**config.mk**
```make
export PLATFORM = asap7
export DESIGN_NAME = imem_dmem_port_arbiter
export DESIGN_NICKNAME = d
export VERILOG_FILES = /design/src/rtl/imem_dmem_port_arbiter.sv
export SDC_FILE = /design/constraint.sdc
export NUM_CORES = 1
export LEC_CHECK = 0
export ABC_AREA = 0
export CAP_MARGIN = 0
export CORE_AREA = 1 1 8.5 8.7
export CORNER = TC
export CTS_CLUSTER_SIZE = 12
export DETAILED_ROUTE_END_ITERATION = 10
export DIE_AREA = 0 0 9.5 9.7
export DONT_BUFFER_PORTS = 1
export SYNTH_ARGS = -nofsm -noshare
export SYNTH_HDL_FRONTEND = slang
export SYNTH_SLANG_ARGS = --single-unit
export TNS_END_PERCENT = 5
```
**constraint.sdc**
```tcl
# times in ps, capacitances in fF
create_clock -name clk -period 370 [get_ports clk]
set_input_delay 37 -clock clk [delete_from_list [all_inputs] [get_ports clk]]
set_output_delay 37 -clock clk [all_outputs]
set_load 5 [all_outputs]
```
**src/rtl/imem_dmem_port_arbiter.sv**
```systemverilog
// ============================================================================
// imem_dmem_port_arbiter: shares one single-port memory between fetch and LSU.
// Revision: 1.0
// ============================================================================
`default_nettype none

module imem_dmem_port_arbiter #(
   parameter int ADDR_W     = 32,
   parameter int DATA_W     = 32,
   parameter int MEM_LAT    = 1,
   parameter int STARVE_MAX = 3
) (
   input  logic                clk,
   input  logic                rst,
   input  logic                if_req,
   input  logic [ADDR_W-1:0]   if_addr,
   output logic                if_gnt,
   output logic                if_rvalid,
   output logic [DATA_W-1:0]   if_rdata,
   input  logic                d_req,
   input  logic                d_we,
   input  logic [DATA_W/8-1:0] d_wstrb,
   input  logic [ADDR_W-1:0]   d_addr,
   input  logic [DATA_W-1:0]   d_wdata,
   output logic                d_gnt,
   output logic                d_rvalid,
   output logic [DATA_W-1:0]   d_rdata,
   output logic                mem_ce,
   output logic                mem_we,
   output logic [DATA_W/8-1:0] mem_wstrb,
   output logic [ADDR_W-1:0]   mem_addr,
   output logic [DATA_W-1:0]   mem_wdata,
   input  logic [DATA_W-1:0]   mem_rdata
);

   localparam logic [3:0] c_starve_max = 4'(STARVE_MAX);

   logic               r_starve_hit;
   logic [3:0]         r_starve;
   logic               w_if_wins;
   logic               w_issue;
   logic [MEM_LAT-1:0] r_vld;
   logic [MEM_LAT-1:0] r_own_d;
   logic [MEM_LAT-1:0] r_store;
   logic               w_out_vld;
   logic               w_out_own_d;
   logic               w_out_store;

   // IF only beats a pending D request once it has been refused STARVE_MAX times
   assign r_starve_hit = (r_starve == c_starve_max);
   assign w_if_wins    = if_req & (~d_req | r_starve_hit);
   assign if_gnt       = ~rst & w_if_wins;
   assign d_gnt        = ~rst & d_req & ~w_if_wins;
   assign w_issue      = if_gnt | d_gnt;

   always_ff @(posedge clk) begin
      if (rst || !if_req || if_gnt) begin
         r_starve <= 4'd0;
      end else if (!r_starve_hit) begin
         r_starve <= r_starve + 4'd1;
      end
   end

   // Response tracker: entry 0 loads in the grant cycle, the top entry is the one returning
   always_ff @(posedge clk) begin
      if (rst) begin
         r_vld   <= '0;
         r_own_d <= '0;
         r_store <= '0;
      end else begin
         r_vld   <= MEM_LAT'({r_vld, w_issue});
         r_own_d <= MEM_LAT'({r_own_d, d_gnt});
         r_store <= MEM_LAT'({r_store, d_gnt & d_we});
      end
   end

   assign w_out_vld   = r_vld[MEM_LAT-1];
   assign w_out_own_d = r_own_d[MEM_LAT-1];
   assign w_out_store = r_store[MEM_LAT-1];

   assign if_rvalid = ~rst & w_out_vld & ~w_out_own_d;
   assign d_rvalid  = ~rst & w_out_vld & w_out_own_d;
   assign if_rdata  = if_rvalid ? mem_rdata : '0;
   assign d_rdata   = (d_rvalid && !w_out_store) ? mem_rdata : '0;

   assign mem_ce = w_issue;

   always_comb begin
      mem_we    = 1'b0;
      mem_wstrb = '0;
      mem_addr  = '0;
      mem_wdata = '0;
      if (d_gnt) begin
         mem_we    = d_we;
         mem_wstrb = d_wstrb;
         mem_addr  = d_addr;
         mem_wdata = d_wdata;
      end else if (if_gnt) begin
         mem_addr  = if_addr;
      end
   end

endmodule

`default_nettype wire

```
Yosys cells after proc, flatten, opt, wreduce, memory -nomap -nowiden
Cells that the tools add are included.
{"block": "totals", "mem_bits_ro": 0, "regBits": 7, "ramBits": 0, "latch_bits": 0, "mem_count": 0, "wordCells": 32, "output_inout_bits": 138, "in_bits": 137}
{"block": "classes", "addsub": 1, "order_cmp": 0, "reduce_logical": 5, "mul": 0, "shift": 0, "muxes": 7, "bitwise": 14, "div_mod_pow": 0, "n_eq_ne": 1}
{"cell": "$mux W32", "n": 5}
{"cell": "$and A1 B1 Y1", "n": 8}
{"cell": "$add A4 B1 Y4 const B", "n": 1}
{"cell": "$eq A4 B2 Y1 const B", "n": 1}
{"cell": "$mux W4", "n": 1}
{"cell": "$not A1 Y1", "n": 4}
{"cell": "$logic_not A1 Y1", "n": 2}
{"cell": "$logic_or A1 B1 Y1", "n": 2}
{"cell": "$or A1 B1 Y1", "n": 2}
{"cell": "$logic_and A1 B1 Y1", "n": 1}
{"cell": "$mux W1", "n": 1}

Depth between registers and ports, before layout
Gate-level depths: netlist (run 1).
{"block": "logic_depth", "ltp_word": 6, "ltp_mapped": 5}

Least setup slack after synthesis (run 1)
No wires, ideal clock.
{"block": "synth_timing", "path_type": "flip-flop to output port", "startpoint": "register r_starve[0]", "endpoint": "output port mem_addr[10]", "n_path_buf": 1, "stages_incl_launch_ff": 5, "t_arrival_ps": 218.2, "slack_ps": 114.8, "required_time_ps": 333.0, "cell_sequence": "DFFHQNx1 OR2x6 OR3x2 BUFx6f AO33x2"}
{"block": "synth_via", "elab_chain_cells": 6, "elab_cells_between_ends": 8, "classes_between": "eq/ne: 1; mux: 2; bitwise: 5"}
{"element": "from (decl)", "line": "39", "rtl": "logic [3:0] r_starve;"}
{"element": "from (signal assigned)", "line": "60", "rtl": "r_starve <= r_starve + 4'd1;"}
{"element": "$eq A4 B2 Y1 (*)", "line": "50", "rtl": "assign r_starve_hit = (r_starve == c_starve_max);"}
{"element": "$or A1 B1 Y1 (*)", "line": "51", "rtl": "assign w_if_wins = if_req & (~d_req | r_starve_hit);"}
{"element": "$and A1 B1 Y1 (*)", "line": "51"}
{"element": "$and A1 B1 Y1 or $not A1 Y1 (tied branches)", "line": "52, 53"}
{"element": "$mux W32 or $and A1 B1 Y1 (tied branches)", "line": "98, 53"}
{"element": "$mux W32 (*)", "line": "93", "rtl": "if (d_gnt) begin"}
{"element": "to (decl)", "line": "31", "rtl": "output logic [ADDR_W-1:0] mem_addr,"}
Mark *: on every way between the ends. The rest lies on a longest branch, timed or not.

Worst setup path in the final report (run 1)
{"block": "layout_timing", "startpoint": "register r_starve[0]", "endpoint": "output port mem_wstrb[2]"}
{"block": "layout_via", "elab_chain_cells": 6}
{"element": "$eq A4 B2 Y1", "line": "50"}
{"element": "$or A1 B1 Y1", "line": "51"}
{"element": "$and A1 B1 Y1", "line": "51"}
{"element": "$not A1 Y1", "line": "53", "rtl": "assign d_gnt = ~rst & d_req & ~w_if_wins;"}
{"element": "$and A1 B1 Y1", "line": "53"}
{"element": "$mux W4", "line": "93"}
{"element": "to (decl)", "line": "30", "rtl": "output logic [DATA_W/8-1:0] mem_wstrb,"}
Every way passes these cells.

==> results_dict.tcl, run 1 <==
set metrics [dict create \
    outcome "completed" \
    start_util_pct 36.4 \
    cts_root_buf "BUFx2" \
    cp_slowest_cell "OR3x2" \
    critPathCaptureType "output port" \
    antenna_left 0 \
    die_x_um 9.50 \
    crit_fanout 40 \
    clockPowerShare_pct 18.1 \
    cell_internal_pwr_mw 0.0519 \
    grt-ovfl-total 0 \
    wl_per_cell_um 3.27 \
    grtUsageTotal_pct 8.64 \
    cp.required_ps 333 \
    clk_pin_slew_ps 16 \
    multi_input_area_um2 15.8 \
    power_density_mw_per_mm2 5120 \
    cts_max_level 1 \
    synth_area_um2 20.5 \
    synth-async-reset-ratio_pct 0 \
    avgSynthCellArea_um2 0.104 \
    timing.slew.headroom_pct 39.7 \
    drt-pass1-iter-count 3 \
    fillers 266 \
    seq_area_frac_synth_pct 9.95 \
    via_count 2219 \
    yosys_warnings 1 \
    clk_path_buf_depth 2 \
    syn_to_final_growth_pct 1.14 \
    start_kind "flop" \
    clock_skew_ps 2.23 \
    nets 317 \
    rsz0062_at_grt "no" \
    cts_tree "done" \
    place_congestion 0.596 \
    yosysTopAreaCellShare_pct 32.0 \
    antennaDiodeCount 0 \
    synth_commonest_cells "75 x AND3x1, 37 x AND2x2, 32 x AO33x2, 28 x BUFx2, 7 x DFFHQNx1" \
    wl_m3_um 271 \
    yosys.area.top_type "AND3x1" \
    hold_viol_final 0 \
    wl_m4_um 192 \
    dp_slack_ps 77.0 \
    maxCapViolations 0 \
    setup_ws_ps 27.2 \
    power.share.switching_pct 51.2 \
    first_iter_violations 75 \
    ys_types 16 \
    tns_ps 0 \
    cts_made_buffers 3 \
    setup_viol 0 \
    slowest_delay_ps 67 \
    p_leak_nw 18.9 \
    max_freq_ghz 2.92 \
    clkSinkCount 7 \
    yosysMostFrequentCell "AND3x1" \
    grt_max_degree 47 \
    cp_data_arrival_time_ps 306 \
    final.min_clock_period_ps 343 \
    die_area_um2 92.2 \
    clk_latency_ps 37 \
    synthTopCellsByArea "AND3x1 32%, AO33x2 23%, AND2x2 16%, BUFx2 10%, DFFHQNx1 10%" \
    design.core.area_um2 56.3 \
    slew_viol_final 0 \
    place.port_buffers 0 \
    wl_um 768 \
    vdd_drop_max_uv 1000 \
    synth-seq-cells 7 \
    synth_fp_nets 335 \
    switchingPower_mw 0.0544 \
    std_cell_rows 28 \
    pwr-share-comb_pct 59.8 \
    cp_top_family "simple AND/OR/NAND/NOR gates" \
    hold_path_class "primary input to flop" \
    fin_crit_sh_pct 92.6 \
    path_class "flop to output port" \
    grt_pass1_wl_um 1030 \
    syn-instance-count 198 \
    cp_num_buf_inv 1 \
    seqCellArea_um2 2.04 \
    dpl.hpwl_um 640 \
    synth_flop_cell "DFFHQNx1" \
    dieHeight_um 9.70 \
    vias_per_cell 9.44 \
    pwr-share-seq_pct 22.1 \
    path_cells "OR2x6 > OR3x2 > BUFx6f > AND3x1" \
    routedLengthm2_um 182 \
    worst_slew_pin_slew_ps 193 \
    drcViolationCount 0 \
    pin_count 275 \
    drive_gt1_share_pct 49.2 \
    grt_pass1_vias 2103 \
]
-- cells in the final DEF (no fill, tap or decap), drive strengths merged --
master  Yosys  final
AND3       75     75
AND2       37     37
AO33       32     32
BUF        31     12
DFFHQN      7      7
INV         4      4
OR2         3      3
NAND2       2      2
XOR2        2      2
OR3         2      2
OAI21       1      1
OA21        1      1
AND4        1      1
-- stage by stage --
stage	hold WS, ps	cells	utilization (%)	cell area [um2]	total power, mW
after global placement	39.3	229	36.1	20.3	0.0875
after detailed placement	39.3	229	36.1	20.3	0.0876
after global routing	12.8	235	36.8	20.7	0.109
after CTS	12.8	235	36.8	20.7	0.107
after floorplan	38.9	198	-	20.5	0.0864
final	13.5	235	36.8	20.7	0.106
-- cell families (layout without fill, tap and decap cells) --
kind of cell | count (synthesis) | in the layout | share of synthesized area, %
AOI/OAI and AO/OA | 34 | 34 | 23.8
and+or+nand+nor | 120 | 120 | 51.7
xor gates and xnor gates | 2 | 2 | 1.56
DFF | 7 | 7 | 9.95
buffers and inverters | 35 | 16 | 12.9
-- path summary, 6_finish.rpt --
path	from	to	slack, ps	cells after the start
min	d_req	r_starve[2]$_SDFFE_PP0N_	14	2
max	r_starve[0]$_SDFFE_PP0N_	mem_wstrb[2]	27	4
min reg2reg	r_starve[0]$_SDFFE_PP0N_	r_starve[0]$_SDFFE_PP0N_	66	1
max reg2reg	r_starve[0]$_SDFFE_PP0N_	r_own_d$_SDFF_PP0_	115	4
-- power by group through the flow --
stage          Clock (mW)  Sequential, mW  Combinational, mW
6_report           0.0192          0.0235             0.0636
5_1_grt            0.0204          0.0235             0.0651
4_1_cts            0.0194          0.0235             0.0639
3_5_place_dp            0          0.0242             0.0634
3_3_place_gp            0          0.0241             0.0633
2_1_floorplan           0          0.0242             0.0622
-- state kept, by name, summed over array words and instances, names as in the netlist --
name and cells:
r_own_d 1, r_vld 1, r_starve 4, r_store 1
-- cell type report --
cell class,count,share of cell area (%)
Sequential cell,7,9.84
Tap cell,56,7.87
Multi-Input combinational cell,156,76.2
Clock buffer,4,1.41
Inverter,4,0.843
Timing Repair Buffer,8,3.79
-- what timing repair did --
item | CTS | global route
setup endpoints to repair | 0 | 0
gates resized for setup | 0 | 0
setup buffers | 0 | 0
hold endpoints to repair | 4 | 0
hold buffers | 2 | 0
-- layer usage --
| layer | up-vias | GRT usage [%] | part of all wire, % |
|---|---|---|---|
| M1 | 729 | - | - |
| M2 | 996 | 13.1 | 24 |
| M6 | 0 | 0 | 0 |
| M5 | 0 | 8.76 | 16 |
| M3 | 349 | 12.7 | 35 |
| M7 | - | 0 | 0 |
| M4 | 145 | 9.50 | 25 |
Note: power is estimated with default switching activity, not from simulation.
==> run 2, diff against run 1 <==
--- a/config.mk
+++ b/config.mk
@@ -7,11 +7,11 @@
 export LEC_CHECK = 0
 export ABC_AREA = 0
 export CAP_MARGIN = 0
-export CORE_AREA = 1 1 8.5 8.7
+export CORE_MARGIN = 1
+export CORE_UTILIZATION = 39
 export CORNER = TC
 export CTS_CLUSTER_SIZE = 12
 export DETAILED_ROUTE_END_ITERATION = 10
-export DIE_AREA = 0 0 9.5 9.7
 export DONT_BUFFER_PORTS = 1
 export SYNTH_ARGS = -nofsm -noshare
 export SYNTH_HDL_FRONTEND = slang
==> run 2 against run 1 <==
Effect of this change: sequential power hardly changed; critical path type unchanged; clock skew is 0.65 ps lower; flip-flop and latch count stayed put; sequential share of layout area is 0.056 points higher; largest power group unchanged; clock power is 2% lower.
==> results_dict.tcl, run 2 (same netlist as run 1, synthesis figures left out) <==
set metrics [dict create \
    dieHeight_um 9.25 \
    placed_cell_area_um2 20.2 \
    final_common_cell "AND3x1" \
    clkSinkCount 7 \
    final.min_clock_period_ps 349 \
    cts_tree "done" \
    setup_viol 0 \
    critPathCaptureType "output port" \
    max_freq_ghz 2.86 \
    via_count 2248 \
    cts_max_level 1 \
    r2r_setup_slack_ps 145 \
    dpl.hpwl_um 682 \
    die_x_um 9.25 \
    design.core.area_um2 50.4 \
    outcome "completed" \
    place.port_buffers 0 \
    cts_setup_buffers 0 \
    finalHoldWorstSlack_ps 14.4 \
    antennaDiodeCount 0 \
    fin_crit_sh_pct 94.4 \
    wl_per_cell_um 3.53 \
    drt-pass1-iter-count 5 \
    clk_path_buf_depth 2 \
    hold_path_class "primary input to flop" \
    path_class "flop to output port" \
    cp_num_buf_inv 1 \
    clockPowerShare_pct 17.7 \
    cell_internal_pwr_mw 0.0519 \
    pin_count 275 \
    grt_max_degree 47 \
    hold_viol_final 0 \
    r2r-end "r_own_d$_SDFF_PP0_" \
    seqCellArea_um2 2.04 \
    pwr-share-seq_pct 22.1 \
    place_congestion 0.639 \
    std_cell_rows 26 \
    largest-register "r_starve" \
    grt_pass1_vias 2086 \
    first_iter_violations 111 \
    fillers 276 \
    drcViolationCount 0 \
    start_util_pct 40.7 \
    cts_root_buf "BUFx2" \
    vias_per_cell 9.73 \
    min_from "d_req" \
    final_util_pct 40.9 \
    syn_to_final_growth_pct 0.569 \
    grt_pass1_wl_um 1110 \
    crit_fanout 43 \
    reg2reg_depth 3 \
    cp.required_ps 333 \
    slew_viol_final 0 \
    holdPathStages 2 \
    grtUsageTotal_pct 10.1 \
    cp_top_family "simple AND/OR/NAND/NOR gates" \
    cts_hold_buffers 2 \
    pwr-share-comb_pct 60.2 \
    power.share.switching_pct 51.2 \
    power_density_mw_per_mm2 5160 \
    cp_data_arrival_time_ps 312 \
    r2r_start "r_starve[0]$_SDFFE_PP0N_" \
    cp_slowest_cell "OR3x2" \
    die_area_um2 85.6 \
    multi_input_area_um2 15.8 \
    nets 317 \
    stdcell_area_um2 20.6 \
    cts_made_buffers 3 \
    drive_gt1_share_pct 49.2 \
    largest_reg_flops 4 \
    switchingPower_mw 0.0544 \
    maxCapViolations 0 \
    start_kind "flop" \
    rsz0062_at_grt "no" \
    clk_latency_ps 37 \
    clock_skew_ps 1.58 \
    vdd_drop_max_uv 961 \
    p_leak_nw 18.9 \
    wl_um 816 \
    slowest_delay_ps 76 \
    cts.repair.resized 0 \
    path_cells "OR2x6 > OR3x2 > BUFx6f > AND3x1" \
    timing.slew.headroom_pct 38.6 \
    final_cell_mix "75 x AND3x1, 37 x AND2x2, 32 x AO33x2" \
    clk_pin_slew_ps 14 \
    grt-ovfl-total 0 \
    holdPathEnd "r_starve[2]$_SDFFE_PP0N_" \
    antenna_left 0 \
    tns_ps 0 \
    worst_slew_pin_slew_ps 197 \
]
[run 2: cell counts in the layout (fill, tap and decap cells not counted)]
Identical to the previous run, type by type.
[run 2: per-stage QoR]
step                power (mW)  cells  setup WS [ps]
global route             0.109    231           10.1
finish                   0.106    231           20.8
detailed placement      0.0878    225           67.7
CTS                      0.107    231           23.6
global placement        0.0879    225           71.0
floorplan               0.0864    198            115
[run 2: layout make-up]
class / instances / area share [%]
Clock buffer: 4 / 1.41
Inverter: 4 / 0.848
Multi-Input combinational cell: 156 / 76.7
Sequential cell: 7 / 9.89
Tap cell: 52 / 7.35
Timing Repair Buffer: 8 / 3.82
[run 2: worst max-delay path by stage]
stage	startpoint	end	slack (ps)	cells after the start
floorplan	r_starve[0]$_SDFFE_PP0N_	mem_addr[10]	115	4
global placement	r_starve[0]$_SDFFE_PP0N_	mem_wdata[11]	71	4
detailed placement	r_starve[0]$_SDFFE_PP0N_	mem_wdata[10]	68	4
CTS	r_starve[0]$_SDFFE_PP0N_	mem_wdata[10]	24	4
global route	r_starve[0]$_SDFFE_PP0N_	mem_wdata[26]	10	4
finish	r_starve[0]$_SDFFE_PP0N_	mem_wdata[26]	21	4
[run 2: layer usage]
layer / wire length [um] / global-route usage, % / up-vias
M1: - / - / 729
M2: 200 / 16.9 / 970
M3: 280 / 14.2 / 395
M4: 201 / 10.9 / 154
M5: 134 / 9.86 / 0
M6: 0 / 0 / 0
M7: 0 / 0 / -
[run 2: power by group through the flow]
stage	Sequential (mW)	Combinational, mW	Clock, mW
6_report	0.0235	0.0640	0.0188
5_1_grt	0.0235	0.0656	0.0203
4_1_cts	0.0235	0.0643	0.0193
3_5_place_dp	0.0242	0.0637	0
3_3_place_gp	0.0241	0.0637	0
2_1_floorplan	0.0242	0.0622	0
